## config.mk

```make
export PLATFORM = ihp-sg13g2
export DESIGN_NAME = ps2_keymatrix
export DESIGN_NICKNAME = d
export VERILOG_FILES = /design/src/rtl/ps2_keymatrix_pkg.sv /design/src/rtl/ps2_keymatrix_rx.sv /design/src/rtl/ps2_keymatrix.sv
export SDC_FILE = /design/constraint.sdc
export NUM_CORES = 1
export LEC_CHECK = 0
export BUFFER_PORTS_ARGS = -buffer_cell sg13g2_buf_2
export CAP_MARGIN = 30
export CORE_MARGIN = 22
export CORE_UTILIZATION = 50
export CTS_CLUSTER_SIZE = 6
export DETAILED_ROUTE_END_ITERATION = 16
export PLACE_DENSITY_LB_ADDON = 0.25
export SYNTH_ARGS = -nofsm -noshare
export SYNTH_HDL_FRONTEND = slang
export SYNTH_SLANG_ARGS = --single-unit
```

## constraint.sdc

```tcl
create_clock -name clk -period 1.07 [get_ports clk]
set_input_delay 0.1605 -clock clk [delete_from_list [all_inputs] [get_ports clk]]
set_output_delay 0.1605 -clock clk [all_outputs]
set_load 0.02 [all_outputs]
```

## src/rtl/ps2_keymatrix_pkg.sv

```systemverilog
// Shared constants, decode state type and the PS/2 set-2 to key matrix map.
package ps2_keymatrix_pkg;

   localparam logic [7:0] CODE_E0   = 8'hE0;
   localparam logic [7:0] CODE_F0   = 8'hF0;
   localparam logic [7:0] CODE_E1   = 8'hE1;
   localparam logic [7:0] CAPS_CODE = 8'h58;

   // Matrix index = column*8 + row
   localparam logic [5:0] KEY_EQUAL = 6'd0;
   localparam logic [5:0] KEY_SPACE = 6'd1;
   localparam logic [5:0] KEY_ENTER = 6'd2;
   localparam logic [5:0] KEY_SHIFT = 6'd3;
   localparam logic [5:0] KEY_FCTN  = 6'd4;
   localparam logic [5:0] KEY_CTRL  = 6'd6;
   localparam logic [5:0] KEY_A     = 6'd21;

   typedef enum logic [1:0] {
      ST_IDLE,
      ST_EXT,
      ST_BRK,
      ST_EXTBRK
   } dec_state_e;

   typedef struct packed {
      logic       hit;
      logic [5:0] index;
   } key_map_t;

   // Left Ctrl (0x14) is deliberately unmapped so the Pause sequence
   // (E1 14 77 ...) never disturbs the matrix; only right Ctrl drives CTRL.
   function automatic key_map_t ps2_to_ti(input logic ext, input logic [7:0] code);
      key_map_t m;
      m.hit   = 1'b1;
      m.index = '0;
      case ({ext, code})
         9'h01C:  m.index = KEY_A;
         9'h012:  m.index = KEY_SHIFT;
         9'h059:  m.index = KEY_SHIFT;
         9'h05A:  m.index = KEY_ENTER;
         9'h15A:  m.index = KEY_ENTER;
         9'h011:  m.index = KEY_FCTN;
         9'h111:  m.index = KEY_FCTN;
         9'h114:  m.index = KEY_CTRL;
         9'h029:  m.index = KEY_SPACE;
         9'h055:  m.index = KEY_EQUAL;
         default: m.hit   = 1'b0;
      endcase
      return m;
   endfunction

endpackage

```

## src/rtl/ps2_keymatrix_rx.sv

```systemverilog
// PS/2 device-to-host frame receiver: synchroniser, clock glitch filter,
// bit counter, parity/stop check and mid-frame timeout.
module ps2_rx #(
   parameter int unsigned timeout_cycles = 1100,
   parameter int unsigned filter_len     = 4
) (
   input  logic       clk,
   input  logic       reset_n,
   input  logic       ps2_clk,
   input  logic       ps2_data,
   output logic       scan_valid,
   output logic [7:0] scan_code,
   output logic       frame_err
);

   localparam int unsigned TO_W = $clog2(timeout_cycles + 1);
   localparam int unsigned FL_W = $clog2(filter_len + 1);
   localparam logic [TO_W-1:0] TO_LOAD = TO_W'(timeout_cycles);
   localparam logic [FL_W-1:0] FL_LAST = FL_W'(filter_len - 1);

   logic [1:0]      clk_sync_q, clk_sync_d;
   logic [1:0]      dat_sync_q, dat_sync_d;
   logic            filt_q, filt_d;
   logic [FL_W-1:0] flt_cnt_q, flt_cnt_d;
   logic [3:0]      bit_cnt_q, bit_cnt_d;
   logic [7:0]      shift_q, shift_d;
   logic            par_q, par_d;
   logic [TO_W-1:0] to_cnt_q, to_cnt_d;
   logic            scan_valid_q, scan_valid_d;
   logic [7:0]      scan_code_q, scan_code_d;
   logic            frame_err_q, frame_err_d;
   logic            fall;
   logic            sdat;

   // Filter, frame assembly and timeout next-state
   always_comb begin
      clk_sync_d   = {clk_sync_q[0], ps2_clk};
      dat_sync_d   = {dat_sync_q[0], ps2_data};
      filt_d       = filt_q;
      flt_cnt_d    = '0;
      fall         = 1'b0;
      sdat         = dat_sync_q[1];
      bit_cnt_d    = bit_cnt_q;
      shift_d      = shift_q;
      par_d        = par_q;
      to_cnt_d     = to_cnt_q;
      scan_valid_d = 1'b0;
      scan_code_d  = scan_code_q;
      frame_err_d  = 1'b0;

      // A level change is accepted only after filter_len differing samples
      if (clk_sync_q[1] != filt_q) begin
         if (flt_cnt_q == FL_LAST) begin
            filt_d = clk_sync_q[1];
            fall   = filt_q;
         end else begin
            flt_cnt_d = flt_cnt_q + 1'b1;
         end
      end

      if (fall) begin
         to_cnt_d = TO_LOAD;
         case (bit_cnt_q)
            4'd0: begin
               if (sdat) frame_err_d = 1'b1;
               else      bit_cnt_d   = 4'd1;
            end
            4'd9: begin
               par_d     = sdat;
               bit_cnt_d = 4'd10;
            end
            4'd10: begin
               bit_cnt_d = 4'd0;
               if (sdat && (^{shift_q, par_q})) begin
                  scan_valid_d = 1'b1;
                  scan_code_d  = shift_q;
               end else begin
                  frame_err_d = 1'b1;
               end
            end
            default: begin
               shift_d   = {sdat, shift_q[7:1]};
               bit_cnt_d = bit_cnt_q + 4'd1;
            end
         endcase
      end else if (bit_cnt_q != 4'd0) begin
         // Down-counter parks at zero until the next edge reloads it
         if (to_cnt_q == '0) begin
            frame_err_d = 1'b1;
            bit_cnt_d   = 4'd0;
         end else begin
            to_cnt_d = to_cnt_q - 1'b1;
         end
      end
   end

   // Receiver registers
   always_ff @(posedge clk) begin
      if (!reset_n) begin
         clk_sync_q   <= 2'b11;
         dat_sync_q   <= 2'b11;
         filt_q       <= 1'b1;
         flt_cnt_q    <= '0;
         bit_cnt_q    <= 4'd0;
         shift_q      <= 8'h00;
         par_q        <= 1'b0;
         to_cnt_q     <= '0;
         scan_valid_q <= 1'b0;
         scan_code_q  <= 8'h00;
         frame_err_q  <= 1'b0;
      end else begin
         clk_sync_q   <= clk_sync_d;
         dat_sync_q   <= dat_sync_d;
         filt_q       <= filt_d;
         flt_cnt_q    <= flt_cnt_d;
         bit_cnt_q    <= bit_cnt_d;
         shift_q      <= shift_d;
         par_q        <= par_d;
         to_cnt_q     <= to_cnt_d;
         scan_valid_q <= scan_valid_d;
         scan_code_q  <= scan_code_d;
         frame_err_q  <= frame_err_d;
      end
   end

   assign scan_valid = scan_valid_q;
   assign scan_code  = scan_code_q;
   assign frame_err  = frame_err_q;

endmodule

```

## src/rtl/ps2_keymatrix.sv

```systemverilog
// PS/2 keyboard to console key matrix bridge.
//
// state     | meaning
// ----------+-----------------------------------------
// ST_IDLE   | no prefix pending
// ST_EXT    | E0 seen, next code is an extended make
// ST_BRK    | F0 seen, next code is a release
// ST_EXTBRK | E0 F0 seen, next code is an extended release
module ps2_keymatrix
   import ps2_keymatrix_pkg::*;
#(
   parameter int unsigned clk_multiplier = 1,
   parameter int unsigned timeout_cycles = 1100 * clk_multiplier,
   parameter int unsigned filter_len     = 4
) (
   input  logic        clk,
   input  logic        reset_n,
   input  logic        ps2_clk,
   input  logic        ps2_data,
   output logic [0:47] key_state,
   output logic        alpha_state,
   output logic        scan_valid,
   output logic [0:7]  scan_code,
   output logic        frame_err
);

   logic       rx_valid;
   logic [7:0] rx_code;
   logic       rx_err;

   ps2_rx #(
      .timeout_cycles (timeout_cycles),
      .filter_len     (filter_len)
   ) u_rx (
      .clk        (clk),
      .reset_n    (reset_n),
      .ps2_clk    (ps2_clk),
      .ps2_data   (ps2_data),
      .scan_valid (rx_valid),
      .scan_code  (rx_code),
      .frame_err  (rx_err)
   );

   dec_state_e  state_q, state_d;
   logic        ev_make, ev_break, ev_ext;
   key_map_t    km;
   logic [0:47] key_state_q, key_state_d;
   logic        alpha_q, alpha_d;
   logic        caps_held_q, caps_held_d;

   // Decode state register
   always_ff @(posedge clk) begin
      if (!reset_n) state_q <= ST_IDLE;
      else          state_q <= state_d;
   end

   // Prefix tracking
   always_comb begin
      state_d = state_q;
      if (rx_err) begin
         state_d = ST_IDLE;
      end else if (rx_valid) begin
         case (state_q)
            ST_IDLE: begin
               if      (rx_code == CODE_E0) state_d = ST_EXT;
               else if (rx_code == CODE_F0) state_d = ST_BRK;
               else                         state_d = ST_IDLE;
            end
            ST_EXT: begin
               if      (rx_code == CODE_F0) state_d = ST_EXTBRK;
               else if (rx_code == CODE_E0) state_d = ST_EXT;
               else                         state_d = ST_IDLE;
            end
            default: state_d = ST_IDLE;
         endcase
      end
   end

   // Make/break events for the current byte
   always_comb begin
      ev_make  = 1'b0;
      ev_break = 1'b0;
      ev_ext   = 1'b0;
      if (rx_valid) begin
         case (state_q)
            ST_IDLE: ev_make = (rx_code != CODE_E0) && (rx_code != CODE_F0) &&
                               (rx_code != CODE_E1);
            ST_EXT: begin
               ev_make = (rx_code != CODE_E0) && (rx_code != CODE_F0);
               ev_ext  = 1'b1;
            end
            ST_BRK: ev_break = 1'b1;
            ST_EXTBRK: begin
               ev_break = 1'b1;
               ev_ext   = 1'b1;
            end
            default: ev_make = 1'b0;
         endcase
      end
   end

   // Key matrix and Alpha Lock next-state
   always_comb begin
      km          = ps2_to_ti(ev_ext, rx_code);
      key_state_d = key_state_q;
      alpha_d     = alpha_q;
      caps_held_d = caps_held_q;
      if (ev_make && km.hit)  key_state_d[km.index] = 1'b1;
      if (ev_break && km.hit) key_state_d[km.index] = 1'b0;
      // Typematic repeats of Caps Lock must not keep toggling
      if (!ev_ext && (rx_code == CAPS_CODE)) begin
         if (ev_make && !caps_held_q) begin
            alpha_d     = ~alpha_q;
            caps_held_d = 1'b1;
         end
         if (ev_break) caps_held_d = 1'b0;
      end
   end

   // Key matrix registers
   always_ff @(posedge clk) begin
      if (!reset_n) begin
         key_state_q <= '0;
         alpha_q     <= 1'b0;
         caps_held_q <= 1'b0;
      end else begin
         key_state_q <= key_state_d;
         alpha_q     <= alpha_d;
         caps_held_q <= caps_held_d;
      end
   end

   assign key_state   = key_state_q;
   assign alpha_state = alpha_q;
   assign scan_valid  = rx_valid;
   assign scan_code   = rx_code;
   assign frame_err   = rx_err;

endmodule

```

After elaboration in Yosys (flattened, before gate mapping)

Index checks and enable logic that the tools add are counted.

Input bits: 4
Output and inout port bits: 59
Flip-flop bits (word level): 94
Word-level logic and storage cells: 129

Muxes and demuxes: 36
$lt $le $gt $ge: 2
Equal/unequal tests: 25
Reductions and logical operators: 38
Add/sub/neg operators: 3
Bitwise gates (word level): 9

Operators with widths:

| kind                                                                  | number |
|---|---|
| 48-bit 2-to-1 mux                                                     | 2 |
| 48-bit bitwise AND                                                    | 1 |
| 48-bit NOT                                                            | 1 |
| 48-bit bitwise OR                                                     | 1 |
| 11-bit 2-to-1 mux                                                     | 3 |
| 5-bit one-hot mux with 6 select lines                                 | 1 |
| 9-bit by 5-bit == test with 1-bit output (second input constant)      | 3 |
| 9-bit by 7-bit == test with 1-bit output (second input constant)      | 3 |
| 9-bit == test (second input constant)                                 | 3 |
| 8-bit != test (second input constant)                                 | 3 |
| 1-bit 2-to-1 mux                                                      | 18 |
| 8-bit == test (second input constant)                                 | 2 |
| 4-bit 2-to-1 mux                                                      | 4 |
| 2-bit AND reduction                                                   | 7 |
| 2-bit OR reduction                                                    | 7 |
| 4-bit one-hot mux with 3 select lines                                 | 1 |
| 11-bit zero test                                                      | 1 |
| 11-bit by 1-bit subtractor with 11-bit output (second input constant) | 1 |
| 10-bit OR reduction                                                   | 1 |
| 9-bit by 6-bit == test with 1-bit output (second input constant)      | 1 |
| 3-bit AND reduction                                                   | 3 |
| 9-bit XOR reduction                                                   | 1 |
| 4-bit == test (second input constant)                                 | 2 |
| 8-bit by 7-bit == test with 1-bit output (second input constant)      | 1 |
| other kinds (23)                                                      | 42 |

Longest topological paths before layout

Depth in word-level cells: 16
Depth in mapped cells: 7
Gate-level depth less buffers: 5

Hierarchy

From an unflattened synthesis, not the netlist that was laid out.

Cell total of the unflattened synthesis: 351
Area, all modules: 5,517.5 µm²

By module, submodules not included:

| module        | instances | area an instance (µm²) | cells an instance | seq. area each (µm²) |
|---|---|---|---|---|
| ps2_rx        | 1         | 3,922.6                | 220               | 2,057.5 |
| ps2_keymatrix | 1         | 1,594.9                | 131               | 538.9 |

Least setup slack after synthesis

OpenSTA, ideal clock, no wires.

Path kind: register to register
Start point: reg u_rx.flt_cnt_q[0]
End point: reg u_rx.scan_code_q[4] (netlist: u_rx.scan_code[4])
Period minus slack after synthesis: 1,159 ps
Arrival time: 1,037 ps
Buffers on the path: 1
Setup time: 122 ps
Setup slack: -89 ps
Required time: 948 ps
Stages on the path, launching flop included: 7
Cell sequence: dfrbpq_1 -> nand3b_1 -> or4_1 -> nor3_2 -> mux2_2 -> buf_8 -> mux2_1

Word-level cells in the longest chain between the ends: 4

Ends and longest elaborated chain:

| what                                     | line                    | RTL |
|---|---|---|
| start: declaration                       | ps2_keymatrix_rx.sv:24  | `logic [FL_W-1:0] flt_cnt_q, flt_cnt_d;` |
| start signal: assignment                 | ps2_keymatrix_rx.sv:115 | `flt_cnt_q <= flt_cnt_d;` |
| 3-bit by 2-bit == test with 1-bit output | ps2_keymatrix_rx.sv:53  | `if (flt_cnt_q == FL_LAST) begin` |
| 1-bit 2-to-1 mux                         | ps2_keymatrix_rx.sv:53  |  |
| 1-bit 2-to-1 mux                         | ps2_keymatrix_rx.sv:52  | `if (clk_sync_q[1] != filt_q) begin` |
| 3-bit AND reduction (no line)            | -                       |  |
| end signal: assignment                   | ps2_keymatrix_rx.sv:121 | `scan_code_q <= scan_code_d;` |
| end: declaration                         | ps2_keymatrix_rx.sv:30  | `logic [7:0] scan_code_q, scan_code_d;` |

No other way between the ends.
A chain may end at the register's enable or synchronous reset.

Final worst setup path

Start point: reg u_rx.bit_cnt_q[3]
End point: reg u_rx.shift_q[4]

Word-level cells in the longest chain between the ends: 4
Elaborated cells between the ends (all ways): 6
Those cells by class: 2 x eq/ne; 1 x bitwise; 3 x reduce/logical

Ends and longest elaborated chain:

| what                                                    | line                    | RTL |
|---|---|---|
| start: declaration                                      | ps2_keymatrix_rx.sv:25  | `logic [3:0] bit_cnt_q, bit_cnt_d;` |
| start signal: assignment                                | ps2_keymatrix_rx.sv:116 | `bit_cnt_q <= bit_cnt_d;` |
| 4-bit == test / 4-bit zero test (equally long branches) | ps2_keymatrix_rx.sv:63  | `case (bit_cnt_q)` |
| 3-bit OR reduction (no line) *                          | -                       |  |
| 1-bit NOT (no line) *                                   | -                       |  |
| 2-bit AND reduction (no line) *                         | -                       |  |
| end signal: assignment                                  | ps2_keymatrix_rx.sv:117 | `shift_q <= shift_d;` |
| end: declaration                                        | ps2_keymatrix_rx.sv:26  | `logic [7:0] shift_q, shift_d;` |

Mark *: on every way between the ends. The rest lies on a longest branch, timed or not.

==> tab_implementation.tex <==
\begin{tabular}{lr}
\hline
Metric & Value \\
\hline
\multicolumn{2}{l}{\textbf{Run status}} \\
\quad Result of the run & finished with violations \\
\quad Violated checks & negative setup slack \\
\multicolumn{2}{l}{\textbf{Placement}} \\
\quad Count of buffers from port buffering & 21 \\
\quad Post-Place Setup Slack & -88.56 ps \\
\quad Detailed Place HPWL & 7916 um \\
\quad Cell count after placement & 477 \\
\quad Cell area reported after detailed placement & 0.006494 mm2 \\
\quad Routability congestion estimate from global placement & 0.5584 \\
\multicolumn{2}{l}{\textbf{STA}} \\
\quad Clock period minus final worst setup slack & 1185 ps \\
\quad Worst hold slack after final layout & 76.96 ps \\
\quad Count of final setup violators & 19 \\
\quad Final Max Slew Viols & 0 \\
\quad Pins over their fanout limit & 0 \\
\quad Final Cycle Share & 110.8\% \\
\quad Relative slew slack & 90.69\% \\
\quad RSZ-0062 raised after global routing & yes \\
\quad Number of endpoints with negative hold slack in the final report & 0 \\
\quad Final total negative setup slack & -1472 ps \\
\quad Worst path setup slack after routing & -115.1 ps \\
\quad Worst-margin pin slew & 233.4 ps \\
\quad Setup Skew & 5.377 ps \\
\quad Maximum clock frequency & 843.8 MHz \\
\multicolumn{2}{l}{\textbf{Setup path}} \\
\quad Type of element launching the critical path & register \\
\quad Type of the setup path with the least slack & reg -> reg \\
\quad Capture point of the worst reg-to-reg path & u\_rx.shift\_q[4]\$\_SDFFE\_PN0P\_ \\
\quad FF-to-FF path depth & 7 \\
\quad Reg-to-reg critical path startpoint & u\_rx.bit\_cnt\_q[3]\$\_SDFFE\_PN0P\_ \\
\quad Reg2Reg Setup Slack & -120 ps \\
\quad CP max FO & 8 \\
\quad Endpoint arrival time on the critical path & 1320 ps \\
\quad Required time at the endpoint of the critical path & 1200 ps \\
\quad Worst Setup End Kind & register \\
\multicolumn{2}{l}{\textbf{Floorplan}} \\
\quad Number of placed I/O pins & 63 \\
\quad Initial cell density of the core & 51.94\% \\
\quad Overall die area & 0.02237 mm2 \\
\quad Row cnt & 27 \\
\quad Die width & 149.6 um \\
\quad Area of the placeable core & 0.01073 mm2 \\
\quad N\_taps & 0 \\
\quad Die Y & 149.6 um \\
\multicolumn{2}{l}{\textbf{Clocking}} \\
\quad Number of levels in the clock H-tree & 3 \\
\quad Number of sinks handled by clock tree synthesis & 53 \\
\quad CTS tree & done \\
\quad Buffers from clock root to sink, at most & 2 \\
\quad Clock insertion delay at the later pin of the skew report & 240 ps \\
\quad Root Driver & buf\_4 \\
\quad Inserted Clock Buffers & 9 \\
\quad Clock Pin Slew Worst Setup and Hold Paths & 50 ps \\
\multicolumn{2}{l}{\textbf{Yosys}} \\
\quad Post-synthesis instance area & 0.005572 mm2 \\
\quad Area contributors post-synth & dfrbpq\_1 47\%, buf\_1 6.5\%, mux2\_1 5.9\% \\
\quad Top cell types by occurrence after synthesis & 53 x dfrbpq\_1, 50 x buf\_1, 25 x and2\_1 \\
\quad Mapped Avg Cell Area & 15.78 um2 \\
\quad Cell with the most instances after synthesis & dfrbpq\_1 \\
\quad Count of unique library cells instantiated by Yosys & 35 \\
\quad Cells after Synth & 353 \\
\quad Post-synthesis register bit count & 53 \\
\quad Ys flop type & dfrbpq\_1 \\
\quad YS warnings & 1 \\
\quad Dominant cell type by area after synthesis & dfrbpq\_1 \\
\quad Sequential element share of the synthesized area & 46.60\% \\
\quad Fraction of post-synthesis cell area in the top cell type by area & 46.60\% \\
\multicolumn{2}{l}{\textbf{Power and ir drop}} \\
\quad Max VDD drop & 0.005764 V \\
\quad Leakage component of the power & 269.3 nW \\
\quad Pwr/cell area & 518.3 mW/mm2 \\
\quad Pwr Total & 3.585 mW \\
\multicolumn{2}{l}{\textbf{Detailed routing}} \\
\quad DRC violations left & 0 \\
\quad Drt first-iter violations & 139 \\
\quad Routed Antenna Nets & 0 \\
\quad Post-DR wirelength/cell & 20.23 um \\
\quad Vias after detailed routing & 2,565 \\
\quad Length of the first detailed-routing pass in iterations & 4 \\
\quad Overall routed net length & 10,220 um \\
\quad Per-cell via count in the routed design & 5.079 \\
\multicolumn{2}{l}{\textbf{Min path}} \\
\quad Worst Hold Launch & ps2\_data \\
\quad Endpoint of the worst hold path & u\_rx.dat\_sync\_q[0]\$\_SDFF\_PN1\_ \\
\quad Min-Delay Path Depth & 2 \\
\quad Worst min-delay path class & in -> reg \\
\multicolumn{2}{l}{\textbf{Finish}} \\
\quad N\_diodes & 0 \\
\quad Fill cell total of the finished layout & 555 \\
\quad Total area of sequential cells & 0.002618 mm2 \\
\quad Share of post-route cells with drive strength above 1 & 16.44\% \\
\quad Area of the multi-input gates & 0.002509 mm2 \\
\quad Final core utilization & 64.47\% \\
\quad Fin nets & 505 \\
\quad Post-route insts no fill & 505 \\
\quad Cell area after layout & 0.006916 mm2 \\
\quad Layout overhead on the synthesized area & 24.13\% \\
\multicolumn{2}{l}{\textbf{Global routing}} \\
\quad Most crowded layer after global routing & Metal2 \\
\quad Largest net degree at the start of global routing & 9 \\
\quad Metal2 track utilization from global routing & 16.74\% \\
\quad Global-route wire length before repair & 15,510 um \\
\quad Total congestion overflow & 0 \\
\quad Global-route track usage on Metal3 & 9.278\% \\
\quad Tot GR Track Use & 6.274\% \\
\quad Number of global-route vias before repair & 2,542 \\
\quad Number of antenna violations at the first check in global routing & 0 \\
\quad Metal4 routing resource usage after global routing & 0\% \\
\multicolumn{2}{l}{\textbf{Run}} \\
\quad Max Cap Violations & 0 \\
\hline
\end{tabular}
flip-flops by register name, summed over array words and instances, names as in the netlist, 2 cells and up:
signal and count:
u_rx.clk_sync_q 2, key_state 7, u_rx.to_cnt_q 11, u_rx.shift_q 8, u_rx.flt_cnt_q 3, state_q 2, u_rx.scan_code 8, u_rx.bit_cnt_q 4
u_rx.dat_sync_q 2
where the power goes:
part           switching (mW)  internal (mW)  total, mW
clock                   0.441          0.350      0.791
sequential            0.00215           2.66       2.66
combinational           0.117         0.0167      0.134
total                   0.560           3.02       3.58
worst max path at each step:
stage	endpoint	slack [ps]	startpoint	depth (start not counted)
2_1_floorplan	u_rx.scan_code[4]$_SDFFE_PN0P_	-70	u_rx.flt_cnt_q[0]$_SDFF_PP0_	6
3_3_place_gp	u_rx.scan_code[1]$_SDFFE_PN0P_	-30	u_rx.flt_cnt_q[2]$_SDFF_PP0_	5
3_5_place_dp	u_rx.scan_code[5]$_SDFFE_PN0P_	-90	u_rx.bit_cnt_q[3]$_SDFFE_PN0P_	5
4_1_cts	u_rx.scan_code[5]$_SDFFE_PN0P_	-90	u_rx.bit_cnt_q[3]$_SDFFE_PN0P_	5
5_1_grt	u_rx.shift_q[4]$_SDFFE_PN0P_	-160	u_rx.bit_cnt_q[3]$_SDFFE_PN0P_	7
6_report	u_rx.shift_q[4]$_SDFFE_PN0P_	-120	u_rx.bit_cnt_q[3]$_SDFFE_PN0P_	7
cell type report:
type / count / area share [%]
inverters: 14 / 1.102
tie cells: 94 / 9.864
clock inverters: 3 / 0.2361
flip-flops and latches: 53 / 37.85
multi-input cells: 227 / 36.28
repair buffers: 102 / 12.46
clock buffers: 12 / 2.204
worst max-delay path, cell delays in order, from the launching register on:
cell and delay, ps:
dfrbpq_2 200, buf_2 80, xor2_1 90, mux2_1 120, o21ai_1 190, buf_8 140, mux2_1 170, and2_1 80
placed cells by master (no fill, tap or decap), drive strengths merged, types with 3 or more instances in the layout:
cell type and n:
a21oi 19, a221oi 3, and2 25, and3 3, buf 114, dfrbpq 53
inv 17, mux2 19, nand2 17, nand2b 8, nand3 11, nand3b 5
nand4 8, nor2 20, nor2b 14, nor3 16, nor4 8, o21ai 21
or3 4, tiehi 53, tielo 41, xnor2 16
routing by layer:
metal | routed length [um] | vias to the layer above
Metal2 | 5749 | 1103
Metal3 | 4201 | 60
Metal4 | 264 | 0
Metal1 | - | 1402
Metal5 | 0 | -
logic make-up (layout without fill, tap and decap cells):
logic type                after synthesis  after routing  share of synthesized area [%]
and+or+nand+nor                       145            145                          24.49
xor gates and xnor gates               18             18                          4.689
other                                   2             94                         0.2605
AOI/OAI and AO/OA                      45             45                          7.750
DFF                                    53             53                          46.60
muxes                                  19             19                          6.219
buffers and inverters                  71            131                          9.997
repair_timing:
item,in CTS,in global routing
pin swaps,5,21
endpoints found under the setup margin,31,44
hold buffers,0,0
endpoints found under the hold margin,0,0
setup buffers,9,6
resized for setup,8,31
No activity file was read; power rests on OpenSTA's default activity.
